### src/rtl/alu_op_sequencer.sv
// -----------------------------------------------------------------------------
// alu_op_sequencer
//
// Multi-cycle command issuer for the 2-bit-command datapath ALU
// (ADD / ROR1 / NAND / PASS). Compound operations (AND, XOR, SUB, MUL, RORN,
// CMP) are built from ALU primitives, one primitive per clock. Requests come
// in from decode over valid/ready and results leave to writeback over
// valid/ready.
//
// Ports
//   clk, reset_n          clock (rising edge), asynchronous active-low reset
//   req_valid/req_ready   request handshake (ready only while idle)
//   req_op                000 AND, 001 XOR, 010 SUB, 011 MUL, 100 RORN,
//                         101 CMP, 11x illegal
//   req_a, req_b          operands (RORN: req_b[2:0] is the rotate amount)
//   rsp_valid/rsp_ready   response handshake; rsp_* held until accepted
//   rsp_data              result
//   rsp_zero, rsp_pari    result == 0 and XOR-reduction of result
//   rsp_eq                CMP only: a == b
//   rsp_err               illegal opcode
//   alu_cmd               10 ADD, 01 ROR1, 00 NAND, 11 PASS
//   alu_a, alu_b, alu_sc  ALU operands; carry-in tied low
//   alu_rslt, alu_neq     ALU result (same cycle) and inA != inB
// -----------------------------------------------------------------------------
module alu_op_sequencer #(
    parameter int DW = 8  // must match the ALU width; only 8 is supported
) (
    input  logic          clk,
    input  logic          reset_n,
    input  logic          req_valid,
    output logic          req_ready,
    input  logic [2:0]    req_op,
    input  logic [DW-1:0] req_a,
    input  logic [DW-1:0] req_b,
    output logic          rsp_valid,
    input  logic          rsp_ready,
    output logic [DW-1:0] rsp_data,
    output logic          rsp_zero,
    output logic          rsp_pari,
    output logic          rsp_eq,
    output logic          rsp_err,
    output logic [1:0]    alu_cmd,
    output logic [DW-1:0] alu_a,
    output logic [DW-1:0] alu_b,
    output logic          alu_sc,
    input  logic [DW-1:0] alu_rslt,
    input  logic          alu_neq
);

    typedef enum logic [1:0] {S_IDLE, S_RUN, S_DONE} state_e;

    // Which register captures alu_rslt on the current RUN step.
    typedef enum logic [2:0] {DST_NONE, DST_T, DST_U, DST_R, DST_MA} dst_e;

    localparam logic [2:0] OP_AND  = 3'b000;
    localparam logic [2:0] OP_XOR  = 3'b001;
    localparam logic [2:0] OP_SUB  = 3'b010;
    localparam logic [2:0] OP_MUL  = 3'b011;
    localparam logic [2:0] OP_RORN = 3'b100;
    localparam logic [2:0] OP_CMP  = 3'b101;

    localparam logic [1:0] CMD_NAND = 2'b00;
    localparam logic [1:0] CMD_ROR1 = 2'b01;
    localparam logic [1:0] CMD_ADD  = 2'b10;
    localparam logic [1:0] CMD_PASS = 2'b11;

    state_e        state_q, state_d;
    logic [2:0]    op_q, op_d;
    logic [DW-1:0] a_q, a_d;      // operand A; MUL multiplicand (doubles each iteration)
    logic [DW-1:0] b_q, b_d;      // operand B; MUL multiplier (shifts right each iteration)
    logic [DW-1:0] t_q, t_d;
    logic [DW-1:0] u_q, u_d;
    logic [DW-1:0] r_q, r_d;      // result / MUL accumulator / XOR nand(a,b) scratch
    logic [3:0]    step_q, step_d;
    logic          eq_q, eq_d;
    logic          err_q, err_d;

    dst_e          dst;
    logic [3:0]    last_step;

    // Issue side: ALU command and operands depend only on registered state, so
    // the combinational path through the external ALU never loops back here.
    // NOTE: every signal written in an always_comb gets a default first, so no
    // path leaves it unassigned and no latch is inferred.
    always_comb begin
        alu_cmd   = CMD_PASS;
        alu_a     = '0;
        alu_b     = '0;
        dst       = DST_NONE;
        last_step = 4'd0;
        if (state_q == S_RUN) begin
            unique case (op_q)
                OP_AND: begin
                    last_step = 4'd1;
                    alu_cmd   = CMD_NAND;
                    if (step_q == 4'd0) begin
                        alu_a = a_q;  alu_b = b_q;  dst = DST_T;
                    end else begin
                        alu_a = t_q;  alu_b = t_q;  dst = DST_R;
                    end
                end
                OP_XOR: begin
                    last_step = 4'd3;
                    alu_cmd   = CMD_NAND;
                    unique case (step_q[1:0])
                        2'd0:    begin alu_a = a_q; alu_b = b_q; dst = DST_R; end
                        2'd1:    begin alu_a = a_q; alu_b = r_q; dst = DST_T; end
                        2'd2:    begin alu_a = b_q; alu_b = r_q; dst = DST_U; end
                        default: begin alu_a = t_q; alu_b = u_q; dst = DST_R; end
                    endcase
                end
                OP_SUB: begin
                    // a - b = a + (~b + 1)
                    last_step = 4'd2;
                    unique case (step_q[1:0])
                        2'd0:    begin alu_cmd = CMD_NAND; alu_a = b_q; alu_b = b_q;  dst = DST_T; end
                        2'd1:    begin alu_cmd = CMD_ADD;  alu_a = t_q; alu_b = DW'(1); dst = DST_T; end
                        default: begin alu_cmd = CMD_ADD;  alu_a = a_q; alu_b = t_q;  dst = DST_R; end
                    endcase
                end
                OP_MUL: begin
                    // Even step: conditional accumulate. Odd step: double the
                    // multiplicand. Always 16 steps regardless of data.
                    last_step = 4'd15;
                    if (!step_q[0]) begin
                        alu_a = r_q;
                        dst   = DST_R;
                        if (b_q[0]) begin
                            alu_cmd = CMD_ADD;
                            alu_b   = a_q;
                        end
                    end else begin
                        alu_cmd = CMD_ADD;
                        alu_a   = a_q;
                        alu_b   = a_q;
                        dst     = DST_MA;
                    end
                end
                OP_RORN: begin
                    // r was preloaded with a at acceptance; amount 0 is one PASS.
                    alu_a = r_q;
                    dst   = DST_R;
                    if (b_q[2:0] != 3'd0) begin
                        alu_cmd   = CMD_ROR1;
                        last_step = {1'b0, b_q[2:0]} - 4'd1;
                    end
                end
                OP_CMP: begin
                    alu_a = a_q;
                    alu_b = b_q;
                    dst   = DST_R;
                end
                default: begin
                    alu_a = a_q;
                    dst   = DST_R;
                end
            endcase
        end
    end

    // Next-state side: captures the ALU result and sequences the FSM.
    always_comb begin
        state_d = state_q;
        op_d    = op_q;
        a_d     = a_q;
        b_d     = b_q;
        t_d     = t_q;
        u_d     = u_q;
        r_d     = r_q;
        step_d  = step_q;
        eq_d    = eq_q;
        err_d   = err_q;
        unique case (state_q)
            S_IDLE: begin
                if (req_valid) begin
                    op_d    = req_op;
                    a_d     = req_a;
                    b_d     = req_b;
                    r_d     = (req_op == OP_RORN) ? req_a : '0;
                    step_d  = 4'd0;
                    eq_d    = 1'b0;
                    err_d   = 1'b0;
                    state_d = S_RUN;
                end
            end
            S_RUN: begin
                unique case (dst)
                    DST_T:   t_d = alu_rslt;
                    DST_U:   u_d = alu_rslt;
                    DST_R:   r_d = alu_rslt;
                    DST_MA:  begin a_d = alu_rslt; b_d = b_q >> 1; end
                    default: ;
                endcase
                if (op_q == OP_CMP)      eq_d  = ~alu_neq;
                if (op_q[2:1] == 2'b11)  err_d = 1'b1;
                if (step_q == last_step) state_d = S_DONE;
                else                     step_d  = step_q + 4'd1;
            end
            S_DONE: begin
                if (rsp_ready) state_d = S_IDLE;
            end
            default: state_d = S_IDLE;
        endcase
    end

    // NOTE: sequential state uses non-blocking assignments only, so every
    // register samples the pre-edge values regardless of statement order.
    always_ff @(posedge clk or negedge reset_n) begin
        if (!reset_n) begin
            state_q <= S_IDLE;
            op_q    <= '0;
            a_q     <= '0;
            b_q     <= '0;
            t_q     <= '0;
            u_q     <= '0;
            r_q     <= '0;
            step_q  <= '0;
            eq_q    <= 1'b0;
            err_q   <= 1'b0;
        end else begin
            state_q <= state_d;
            op_q    <= op_d;
            a_q     <= a_d;
            b_q     <= b_d;
            t_q     <= t_d;
            u_q     <= u_d;
            r_q     <= r_d;
            step_q  <= step_d;
            eq_q    <= eq_d;
            err_q   <= err_d;
        end
    end

    // req_ready is qualified by reset_n so every handshake output reads 0
    // while reset is held, even though the FSM already sits in IDLE.
    assign req_ready = (state_q == S_IDLE) && reset_n;
    assign rsp_valid = (state_q == S_DONE);
    assign rsp_data  = r_q;
    assign rsp_zero  = rsp_valid && (r_q == '0);
    assign rsp_pari  = rsp_valid && (^r_q);
    assign rsp_eq    = eq_q;
    assign rsp_err   = err_q;
    assign alu_sc    = 1'b0;

endmodule

### config.mk
export PLATFORM = ihp-sg13g2
export DESIGN_NAME = alu_op_sequencer
export DESIGN_NICKNAME = d
export VERILOG_FILES = /design/src/rtl/alu_op_sequencer.sv
export SDC_FILE = /design/constraint.sdc
export NUM_CORES = 1
export LEC_CHECK = 0
export BUFFER_PORTS_ARGS = -buffer_cell sg13g2_buf_2
export CORE_AREA = 18 18 131 134
export DETAILED_ROUTE_END_ITERATION = 16
export DIE_AREA = 0 0 149 152
export PLACE_DENSITY_LB_ADDON = 0.05
export SLEW_MARGIN = 10
export SYNTH_ARGS = -nofsm -noshare
export SYNTH_HDL_FRONTEND = slang
export SYNTH_SLANG_ARGS = --single-unit
### constraint.sdc
create_clock -name clk -period 1.3 [get_ports clk]
set_clock_uncertainty 0.15 [all_clocks]
set_input_delay 0.26 -clock clk [delete_from_list [all_inputs] [get_ports clk]]
set_output_delay 0.26 -clock clk [all_outputs]
set_load 0.1 [all_outputs]
==> Word level (Yosys, flattened, before mapping) <==
Cells that the tools add are included.
{ "totals": {"ff_bits": 51, "out_inout_bits": 33} }
{ "classes": {"bitwise_logic": 1, "n_mux": 50, "addsub": 2, "n_reduce_logical": 23, "eq_ne": 24} }
{ "op_table": {"columns": ["cell", "count"], "rows": [
  ["8-bit two-way mux", 14],
  ["8-bit one-hot mux with 2 select lines", 7],
  ["8-bit one-hot mux with 5 select lines", 2],
  ["4-bit one-hot mux with 5 select lines", 1],
  ["2-bit two-way mux", 9],
  ["3-bit AND reduction", 6],
  ["4-bit two-way mux", 4],
  ["3-bit by 2-bit equality test with 1-bit output, second input constant", 4],
  ["3-bit equality test, second input constant", 4],
  ["2-bit by 1-bit != test with 1-bit output, second input constant", 6],
  ["3-bit one-hot mux with 4 select lines", 1],
  ["8-bit zero test", 1],
  ["2-bit one-hot mux with 4 select lines", 1],
  ["4-bit one-hot mux with 2 select lines", 1],
  ["8-bit XOR reduction", 1],
  ["2-bit equality test, second input constant", 3],
  ["3-bit by 1-bit equality test with 1-bit output, second input constant", 2],
  ["3-bit two-way mux", 2],
  ["2-bit one-hot mux with 3 select lines", 1],
  ["2-bit AND reduction", 3],
  ["2-bit OR reduction", 3],
  ["4-bit by 1-bit adder with 4-bit output, second input constant", 1],
  ["2-bit by 1-bit equality test with 1-bit output, second input constant", 2],
  ["4-bit equality test", 1],
  ["other kinds (12)", 20]
]} }

==> Depth between registers and ports, before layout <==
Gate-level depths: netlist (run 1).
{ "depth": {"word_depth": 8, "depth_mapped": 10, "mapped_depth_nobuf": 6} }

==> Worst setup path after synthesis (run 1) <==
No wires, ideal clock.
{ "synth_timing": {"path_kind": "reg2out", "startpoint": "register r_q[0] (netlist: rsp_data[0])", "endpoint": "output port alu_b[0]", "arrival_ps": 1624, "required_time_ps": 890, "n_path_buf": 1, "stages_incl_launch_ff": 8, "slack_ps": -734, "path_cell_list": "dfrbpq_1 -> buf_1 -> mux2_1 -> nand2_1 -> o21ai_1 -> and2_1 -> a221oi_1 -> a21oi_1"} }
{ "synth_between": {"elab_chain_len": 3} }
{ "synth_lines": {"columns": ["element", "line", "source"], "rows": [
  ["start, declared", "73", "logic [DW-1:0] r_q, r_d;"],
  ["start signal, assigned", "227", "r_q <= r_d;"],
  ["8-bit one-hot mux with 2 select lines", "105", "unique case (step_q[1:0])"],
  ["8-bit one-hot mux with 5 select lines", "92", "unique case (op_q)"],
  ["8-bit two-way mux", "91", "if (state_q == S_RUN) begin"],
  ["end, declared", "44", "output logic [DW-1:0] alu_b,"]
]} }
No other way between the ends.

==> Worst setup path after layout (run 1) <==
{ "layout_timing": {"startpoint": "register step_q[1]", "endpoint": "output port alu_a[0]"} }
{ "layout_between": {"elab_chain_len": 5, "word_cells_on_any_way": 10, "classes_between": "eq/ne (2); mux (5); reduce/logical (3)"} }
{ "layout_lines": {"columns": ["element", "line", "source"], "rows": [
  ["start, declared", "74", "logic [3:0] step_q, step_d;"],
  ["start signal, assigned", "228", "step_q <= step_d;"],
  ["2-bit by 1-bit equality test with 1-bit output / 2-bit zero test (equally long branches)", "105, 115", null],
  ["2-bit OR reduction (no source line)", null, null],
  ["8-bit one-hot mux with 2 select lines", "105", null],
  ["8-bit one-hot mux with 5 select lines *", "92", null],
  ["8-bit two-way mux *", "91", null],
  ["end, declared", "43", "output logic [DW-1:0] alu_a,"]
]} }
Every way passes the cells marked *; elsewhere a longest branch is shown, timed or not.

==> out/metrics.yaml, run 1 <==
status: "complete, but fails checks"
violations: "setup timing"
max-vdd-ir-drop_mv: 21.7
syn_area_sq_mm: 0.00645
path_cells: "buf_2, o21ai_1, a21oi_2, a221oi_1, a21oi_2, buf_16"
synth_commonest_cells: "dfrbpq_1 (51), o21ai_1 (47), nand2_1 (46)"
wl_metal4_microns: 1560
path_clk_slew_ns: 0.06
drv_fanout: 0
grtUsageTotal_pct: 10.4
syn2layout_area_growth_pct: 50.3
via_count: 4083
tightest_slew_ns: 0.234
rsz0062_at_grt: "yes"
synth_top_area_share_pct: 38.7
period_needed_ns: 1.83
worstHoldPathCells: 3
tapCellCount: 0
setup_ws_ns: -0.534
clk_path_buf_depth: 2
r2r-start: "op_q[0]"
grt_pass1_wl_microns: 26700
nets: 673
cts_hold_buf: 0
stdcell_count: 646
metal2Wirelength_microns: 9670
finalHoldViolCount: 0
yosysWarnings: 1
min-delay-start: "req_op[1]"
grt_start_max_net_pins: 9
drive_gt1_share_pct: 35.9
path_class: "flop to output port"
cp-start-kind: "flop"
antenna_found_initial: 0
period_share_pct: 141
grt_pass1_vias: 3891
finalSetupViolCount: 66
yosysMostFrequentCell: "dfrbpq_1"
pre_cts_ws_ns: -0.323
h-tree-depth: 3
nFillCells: 546
power.leakage_nw: 286
worst_ep_required_time_ns: 0.89
cts_tree: "built"
slowest_stage: "a221oi_1"
post_synth_num_cell_types: 36
drv_cap: 0
cp_top_family: "compound AO/OA/AOI/OAI gates"
drt_pre_antenna_iters: 5
synth_nets: 472
critPathBufInv: 2
reg2reg_slack_ns: -0.34
dp_cells: 591
setup.worst_path.end_class: "output port"
worstPathArrival_ns: 1.42
rows: 30
fp.dieH_microns: 152
numCtsBuffers: 9
ys_seq_area_share_pct: 38.7
synthCells: 440
dp.final_hpwl_microns: 13700
drc: 0
start_util_pct: 50.7
drv_slew: 0
max_stage_delay_ns: 0.25
numPortBuffers: 63
fmax_ghz: 0.545
reg2reg_depth: 11
antenna_cells_inserted: 0
die_w_microns: 149
synthFlopType: "dfrbpq_1"
reg2reg_to: "step_q[1]"
power_density_mw_per_mm2: 1500
gp_congestion: 0.547
maxSlewHeadroom_pct: 90.7
clock_sinks: 51
drt-total-wl_microns: 17900
root_buffer: "buf_4"
cpMostUsedCell: "a21oi_2"
post_drt_wl_per_cell_microns: 27.7
design.die.area_sq_mm: 0.0226
ioPinCount: 65
drt_iter0_markers: 285
synth_top_area_cell: "dfrbpq_1"
insertion_delay_ns: 0.24
dr_wl_metal3_microns: 6690
hp-class: "input port to flop"
hold_path_end: "op_q[1]"
syn_area_per_cell_sq_um: 14.7
critPathMaxFanout: 8
drtAntennaViolNets: 0
core_sq_mm: 0.0127
grt.overflow.total: 0
synth_area_leaders: "dfrbpq_1 (39%), mux2_1 (9.6%), o21ai_1 (6.6%)"
ys_seq_elements: 51
via_per_inst: 6.32
## final cells by class
cell class              count  area, sq um  share of cell area, %
clock inverters             5         27.2                  0.281
inverters                  31          169                   1.74
flip-flops and latches     51         2530                   26.1
tie cells                   1         7.26                 0.0749
multi-input cells         318         3700                   38.2
clock buffers              11          145                   1.50
repair buffers            229         3120                   32.1
## repair_timing
action | CTS | global route
pin swaps | 45 | 36
resized for setup | 52 | 41
setup buffers | 18 | 22
endpoints found under the setup margin | 68 | 70
## how the worst max path moves through the flow
stage                     startpoint        end  slack [ns]  cells past startpoint
final                      step_q[1]   alu_a[0]       -0.53                      6
after global routing         op_q[0]   alu_a[0]       -0.59                      7
after CTS                    op_q[0]   alu_a[1]       -0.46                      6
after detailed placement     op_q[1]  step_q[2]       -0.32                      8
after global placement       op_q[1]  step_q[1]       -0.29                      8
after floorplan            step_q[0]   alu_a[0]       -0.28                      7
## cells in the final DEF (no fill, tap or decap), types with 3 or more instances in the layout
| cell type | instances |
|---|---|
| or2_1 | 6 |
| mux2_1 | 34 |
| nand3_1 | 6 |
| nand4_1 | 3 |
| and2_2 | 3 |
| nor2b_2 | 4 |
| nor2_2 | 6 |
| nand2_2 | 19 |
| nor3_1 | 7 |
| buf_1 | 100 |
| buf_4 | 22 |
| buf_16 | 22 |
| a21o_1 | 4 |
| buf_8 | 24 |
| a221oi_1 | 19 |
| o21ai_1 | 47 |
| buf_2 | 72 |
| nand2b_2 | 3 |
| nor2b_1 | 9 |
| nand2_1 | 28 |
| xor2_1 | 3 |
| dfrbpq_2 | 18 |
| a21oi_1 | 11 |
| inv_1 | 36 |
| dfrbpq_1 | 33 |
| a21oi_2 | 24 |
| nor2_1 | 12 |
| nand2b_1 | 13 |
| xnor2_1 | 7 |
| nor3_2 | 9 |
| nor4_2 | 4 |
| a22oi_1 | 24 |
| and2_1 | 6 |
## report_power, final
part | internal [mW] | switching, mW
clock network | 0.285 | 0.378
registers | 3.18 | 0.506
logic | 4.78 | 5.37
total | 8.25 | 6.26
## sequential cells by signal (all words and copies together) (netlist names)
register and flops:
rsp_eq 1, a_q 8, t_q 8, step_q 4, state_q 2, op_q 3, u_q 8, rsp_err 1
rsp_data 8, b_q 8
## worst reg2reg max path, stage by stage, from the launching register on
cell and delay, ns:
dfrbpq_2 0.22, buf_1 0.11, buf_2 0.09, nand3b_1 0.12, buf_2 0.11, buf_8 0.08
nor4_2 0.12, a21oi_2 0.08, buf_1 0.08, a221oi_1 0.15, o21ai_1 0.09, nand2b_1 0.11
## cells by family after synthesis
kind of cell	share of synthesized area, %
compound gates	20.9
other cells	0.113
simple gates	19.6
mux	9.56
buf+inv	8.83
xor+xnor	2.25
flops	38.7
## metal layers
metal,vias to the layer above,track usage (%),share of wire [%]
Metal5,-,0,0
Metal2,1881,28.5,54
Metal1,1996,-,-
Metal3,206,14.0,37
Metal4,0,0.575,8.7
## metrics by stage
stage / setup TNS [ns] / instance area [sq um] / util (%) / hold slack (ns) / total power, mW
after floorplan: -5.57 / 6680 / - / 0.141 / 9.02
after global placement: -13.11 / 8710 / 68.4 / 0.146 / 12.7
after detailed placement: -15.06 / 8710 / 68.4 / 0.150 / 12.8
after CTS: -15.64 / 9290 / 72.9 / 0.0288 / 13.9
after global routing: -24.49 / 9700 / 76.1 / 0.0240 / 15.2
final: -19.07 / 9700 / 76.1 / 0.0420 / 14.5
Note: power is estimated with default switching activity, not from simulation.
==> run 2, diff against run 1 <==
--- a/config.mk
+++ b/config.mk
@@ -7,9 +7,11 @@
 export LEC_CHECK = 0
 export BUFFER_PORTS_ARGS = -buffer_cell sg13g2_buf_2
 export CORE_AREA = 18 18 131 134
+export CTS_BUF_LIST = sg13g2_buf_16
 export DETAILED_ROUTE_END_ITERATION = 16
 export DIE_AREA = 0 0 149 152
 export PLACE_DENSITY_LB_ADDON = 0.05
+export SETUP_SLACK_MARGIN = 0.3
 export SLEW_MARGIN = 10
 export SYNTH_ARGS = -nofsm -noshare
 export SYNTH_HDL_FRONTEND = slang
==> run 2 against run 1 <==
  * The run still ends with setup timing unresolved
  * Power up 11%
  * Global-route usage up 0.74 points
  * Register-to-register slack worse by 0.13 ns
  * Die area unchanged
  * Non-clock buffer count unchanged
  * Hold slack better by 0.072 ns
  * Design area up 7.5%
  * Clock power up 130%
  * Utilization up 5.7 points
  * Fmax up 3.6%
  * Critical endpoint is now step_q[2]
==> out/metrics.yaml, run 2 (synthesis gave the netlist of run 1 again) <==
period_share_pct: 136
grt_start_max_net_pins: 9
cp_top_family: "compound AO/OA/AOI/OAI gates"
place_area_sq_mm: 0.00889
reg2reg_to: "step_q[2]"
setup.worst_path.end_class: "flop"
finalHoldViolCount: 0
fmax_ghz: 0.565
gp_congestion: 0.539
antenna_cells_inserted: 0
path_class: "flop to flop"
via_per_inst: 6.81
cpMostUsedCell: "buf_1"
rows: 30
max-vdd-ir-drop_mv: 13.4
final_common_cell: "buf_1"
violations: "setup timing"
period_needed_ns: 1.77
die_w_microns: 149
power_density_mw_per_mm2: 1550
drt_pre_antenna_iters: 5
design.die.area_sq_mm: 0.0226
setup_ws_ns: -0.470
path_cells: "buf_2, nand3b_1, buf_1, buf_1, buf_1, nor4_2, a21oi_1, a221oi_1, o21ai_1, o21ai_1"
finalInstanceArea_sq_mm: 0.0104
path_clk_slew_ns: 0.03
antenna_found_initial: 0
tightest_slew_ns: 0.256
layout_common_cells: "buf_1 (97), buf_2 (56), o21ai_1 (47), buf_16 (39), buf_8 (39)"
worstPathArrival_ns: 1.65
reg2reg_depth: 10
dr_wl_metal3_microns: 7570
finalSetupViolCount: 68
slowest_stage: "a221oi_1"
drt_iter0_markers: 561
clock_sinks: 51
rsz0062_at_grt: "yes"
crit_start: "op_q[0]"
reg2reg_slack_ns: -0.47
fp.dieH_microns: 152
drv_slew: 0
worst_ep_required_time_ns: 1.18
max_stage_delay_ns: 0.24
clk_path_buf_depth: 2
status: "complete, but fails checks"
insertion_delay_ns: 0.17
hp-class: "input port to flop"
root_buffer: "buf_16"
worstHoldPathCells: 3
core_sq_mm: 0.0127
post_drt_wl_per_cell_microns: 31.5
critPathBufInv: 4
drc: 0
drv_fanout: 0
grt_pass1_vias: 3919
h-tree-depth: 3
grtUsageTotal_pct: 11.1
drt-total-wl_microns: 20400
hold_path_end: "op_q[0]"
grt_pass1_wl_microns: 28500
cts_hold_buf: 0
numPortBuffers: 63
metal2Wirelength_microns: 10800
power.leakage_nw: 277
r2r-start: "op_q[0]"
min-delay-start: "req_op[0]"
cp-start-kind: "flop"
ioPinCount: 65
numCtsBuffers: 9
pre_cts_ws_ns: -0.260
maxSlewHeadroom_pct: 89.8
cts_tree: "built"
syn2layout_area_growth_pct: 61.6
via_count: 4398
drtAntennaViolNets: 0
grt.overflow.total: 0
start_util_pct: 50.7
dp.final_hpwl_microns: 14200
nets: 673
tapCellCount: 0
wl_metal4_microns: 2020
drive_gt1_share_pct: 35.3
drv_cap: 0
critPathMaxFanout: 6
-- run 2: layout make-up --
class / count / area (sq um)
clock inverter: 7 / 38.1
sequential: 51 / 2530
fill: 442 / 2310
tie: 1 / 7.26
inverter: 31 / 176
clock buffer: 9 / 408
timing repair buffer: 229 / 3590
multi-input combinational: 318 / 3670
-- run 2: worst max path at each step --
stage | end | slack [ns] | cells after the start
2_1_floorplan | alu_a[0] | -0.28 | 7
3_3_place_gp | a_q[4] | -0.21 | 8
3_5_place_dp | alu_a[4] | -0.26 | 7
4_1_cts | alu_a[4] | -0.40 | 7
5_1_grt | step_q[2] | -0.56 | 10
6_report | step_q[2] | -0.47 | 10
-- run 2: layer usage --
metal   share of wire [%]  track usage [%]  vias to the layer above
Metal1                  -                -                     2004
Metal2                 53             30.8                     2070
Metal4                9.9            0.575                        4
Metal3                 37             14.8                      320
Metal5              0.029                0                        -
-- run 2: per-stage QoR --
step | std cells | TNS, ns | utilization [%] | hold slack, ns | power, mW
final | 646 | -22.01 | 81.9 | 0.114 | 16.2
after global routing | 646 | -27.70 | 81.9 | 0.0995 | 16.8
after detailed placement | 593 | -12.10 | 69.8 | 0.141 | 13.1
after global placement | 593 | -9.90 | 69.8 | 0.143 | 12.9
after floorplan | 440 | -5.90 | - | 0.141 | 9.22
after CTS | 631 | -12.81 | 78.6 | 0.0935 | 15.4
-- run 2: worst min-delay path, stage by stage --
cell	delay, ns
buf_2	0.07
nand2_2	0.03
o21ai_1	0.03
-- run 2: where the power goes --
group / total [mW] / switching (mW) / internal [mW]
sequential: 3.76 / 0.569 / 3.20
clock: 1.53 / 0.512 / 1.02
combinational: 10.9 / 5.58 / 5.28
-- run 2: repair_timing --
action	4_1_cts	5_1_grt
setup endpoints to repair	81	78
setup buffers	22	15
pin swaps	39	45
gates resized for setup	71	42
==> run 3, diff against run 2 <==
--- a/config.mk
+++ b/config.mk
@@ -5,12 +5,13 @@
 export SDC_FILE = /design/constraint.sdc
 export NUM_CORES = 1
 export LEC_CHECK = 0
+export ABC_AREA = 1
 export BUFFER_PORTS_ARGS = -buffer_cell sg13g2_buf_2
-export CORE_AREA = 18 18 131 134
+export CORE_AREA = 18 18 129 132
 export CTS_BUF_LIST = sg13g2_buf_16
 export DETAILED_ROUTE_END_ITERATION = 16
-export DIE_AREA = 0 0 149 152
-export PLACE_DENSITY_LB_ADDON = 0.05
+export DIE_AREA = 0 0 147 150
+export PLACE_DENSITY = 0.89
 export SETUP_SLACK_MARGIN = 0.3
 export SLEW_MARGIN = 10
 export SYNTH_ARGS = -nofsm -noshare
==> run 3 against run 2 <==
  * The flow still finishes with violations (setup timing)
  * Non-clock buffer count is 15 higher
  * Global-route usage is 3.7 points higher
  * Fmax is 14% lower
  * Critical path type is now flop to output port
  * Combinational power is 26% lower
  * Hold slack better by 0.037 ns
  * Routed wire length is 49% higher
==> out/metrics.yaml, run 3 <==
status: "complete, but fails checks"
violations: "setup timing"
drv_cap: 0
path_clk_slew_ns: 0.03
synth_commonest_cells: "nand2_1 (112), o21ai_1 (67), inv_1 (53)"
rows: 29
pwr-share-comb_pct: 60.8
yosysMostFrequentCell: "nand2_1"
p_seq_share_pct: 27.0
tightest_slew_ns: 0.321
ys_seq_area_share_pct: 39.8
design.die.area_sq_mm: 0.0221
synth_area_leaders: "dfrbpq_1 (40%), nand2_1 (13%), o21ai_1 (9.7%)"
ys_seq_elements: 51
worstPathArrival_ns: 1.66
via_count: 5446
worst_ep_required_time_ns: 0.89
fp.dieH_microns: 150
pre_cts_ws_ns: -0.499
p_sw_mw: 5.79
maxSlewHeadroom_pct: 87.2
power_density_mw_per_mm2: 1250
antenna_found_initial: 0
grt.overflow.total: 0
power.leakage_nw: 252
cp-start-kind: "flop"
stdcell_count: 714
cts_tree: "built"
clk_path_buf_depth: 2
setup.worst_path.end_class: "output port"
via_per_inst: 7.63
internal_power_mw: 7.41
hp-class: "input port to flop"
dp.final_hpwl_microns: 14100
start_util_pct: 51.9
syn_area_per_cell_sq_um: 13.0
root_buffer: "buf_16"
fmax_ghz: 0.484
drtAntennaViolNets: 0
p_clk_share_pct: 12.2
synth_top_area_cell: "dfrbpq_1"
final_common_cell: "buf_1"
grt_start_max_net_pins: 9
finalHoldViolCount: 0
syn_area_sq_mm: 0.00628
grt_pass1_vias: 4649
numPortBuffers: 63
drc: 0
period_needed_ns: 2.07
synth_nets: 515
drv_fanout: 0
grtUsageTotal_pct: 14.8
max-vdd-ir-drop_mv: 17.4
drt_iter0_markers: 1015
numCtsBuffers: 9
yosysWarnings: 1
insertion_delay_ns: 0.17
finalSetupViolCount: 66
drt-total-wl_microns: 30400
post_synth_num_cell_types: 31
nets: 741
critPathMaxFanout: 5
ioPinCount: 65
sw_frac_of_total_pct: 43.9
clock_sinks: 51
drt_pre_antenna_iters: 5
rsz0062_at_grt: "yes"
grt_pass1_wl_microns: 35200
layout_common_cells: "buf_1 (110), nand2_1 (77), o21ai_1 (67), buf_2 (62), inv_1 (44)"
drive_gt1_share_pct: 40.8
dp_cells: 635
tapCellCount: 0
period_share_pct: 159
post_drt_wl_per_cell_microns: 42.6
setup_ws_ns: -0.767
gp_congestion: 0.528
synth_top_area_share_pct: 39.8
path_class: "flop to output port"
syn2layout_area_growth_pct: 67.8
synthFlopType: "dfrbpq_1"
h-tree-depth: 3
drv_slew: 0
synthCells: 483
die_w_microns: 147
core_sq_mm: 0.0121
antenna_cells_inserted: 0
## run 3: cell count changes after synthesis, moves of 16 or more
cell	delta
inv_1	+22
o21ai_1	+20
mux2_1	-34
nor2_1	+28
nand2_1	+66
a22oi_1	-16
## run 3: through the flow
stage	util [%]	TNS, ns	total power [mW]	area, sq um	hold WS (ns)
after floorplan	-	-13.56	7.04	6710	0.118
after global placement	69.5	-14.70	8.59	8410	0.129
after detailed placement	69.5	-22.31	8.84	8410	0.137
after CTS	79.7	-18.84	11.2	9640	0.0977
after global routing	87.1	-37.90	13.4	10500	0.121
final	87.1	-34.62	13.2	10500	0.152
## run 3: critical path, cell delays in order, from the launching register on
cell and delay (ns):
dfrbpq_2 0.22, nor2_2 0.11, nand3_1 0.21, nand2b_2 0.19, nand2_2 0.07, buf_1 0.09, buf_1 0.08, buf_1 0.08
and2_1 0.10, nor2_1 0.09, a21oi_2 0.14, buf_16 0.12
## run 3: logic make-up after synthesis
| family | after synthesis | synth area share (%) |
|---|---|---|
| and+or+nand+nor | 221 | 28.2 |
| AOI/OAI and AO/OA | 116 | 18.3 |
| buffers and inverters | 86 | 11.8 |
| DFF | 51 | 39.8 |
| xor gates and xnor gates | 8 | 1.85 |
| other | 1 | 0.116 |
## run 3: layer usage
layer,up-vias,GRT usage [%],wire length [microns]
Metal1,2083,-,-
Metal2,2478,37.3,11300
Metal3,811,20.2,11600
Metal4,74,4.73,7150
Metal5,-,0.0485,337
## run 3: what timing repair did
item | 4_1_cts | 5_1_grt
setup buffers | 30 | 33
endpoints found under the setup margin | 81 | 76
resized for setup | 101 | 87
pin swaps | 32 | 44
hold buffers | 0 | 0
## run 3: layout make-up
class	instances	area, sq um
timing repair buffer	244	3710
clock inverter	7	38.1
tie	1	7.26
sequential	51	2530
multi-input combinational	345	3490
inverter	57	372
clock buffer	9	408
fill	298	1560
## run 3: power by group through the flow
| stage | sequential, mW | combinational (mW) | clock, mW |
|---|---|---|---|
| after CTS | 3.43 | 6.31 | 1.50 |
| after floorplan | 3.47 | 3.57 | 0 |
| after global placement | 3.35 | 5.25 | 0 |
| final | 3.57 | 8.03 | 1.61 |
| after detailed placement | 3.39 | 5.45 | 0 |
| after global routing | 3.57 | 8.22 | 1.65 |
## run 3: worst paths after layout
kind	startpoint	to	slack, ns	cells after the start
setup / recovery	step_q[1]	alu_b[0]	-0.77	11
hold / removal	alu_neq	rsp_eq	0.15	3
setup reg to reg	step_q[1]	b_q[4]	-0.63	13
hold reg to reg	rsp_eq	rsp_eq	0.18	1
max in group asynchronous	reset_n	t_q[1]	0.38	3
min in group asynchronous	reset_n	step_q[1]	0.20	1
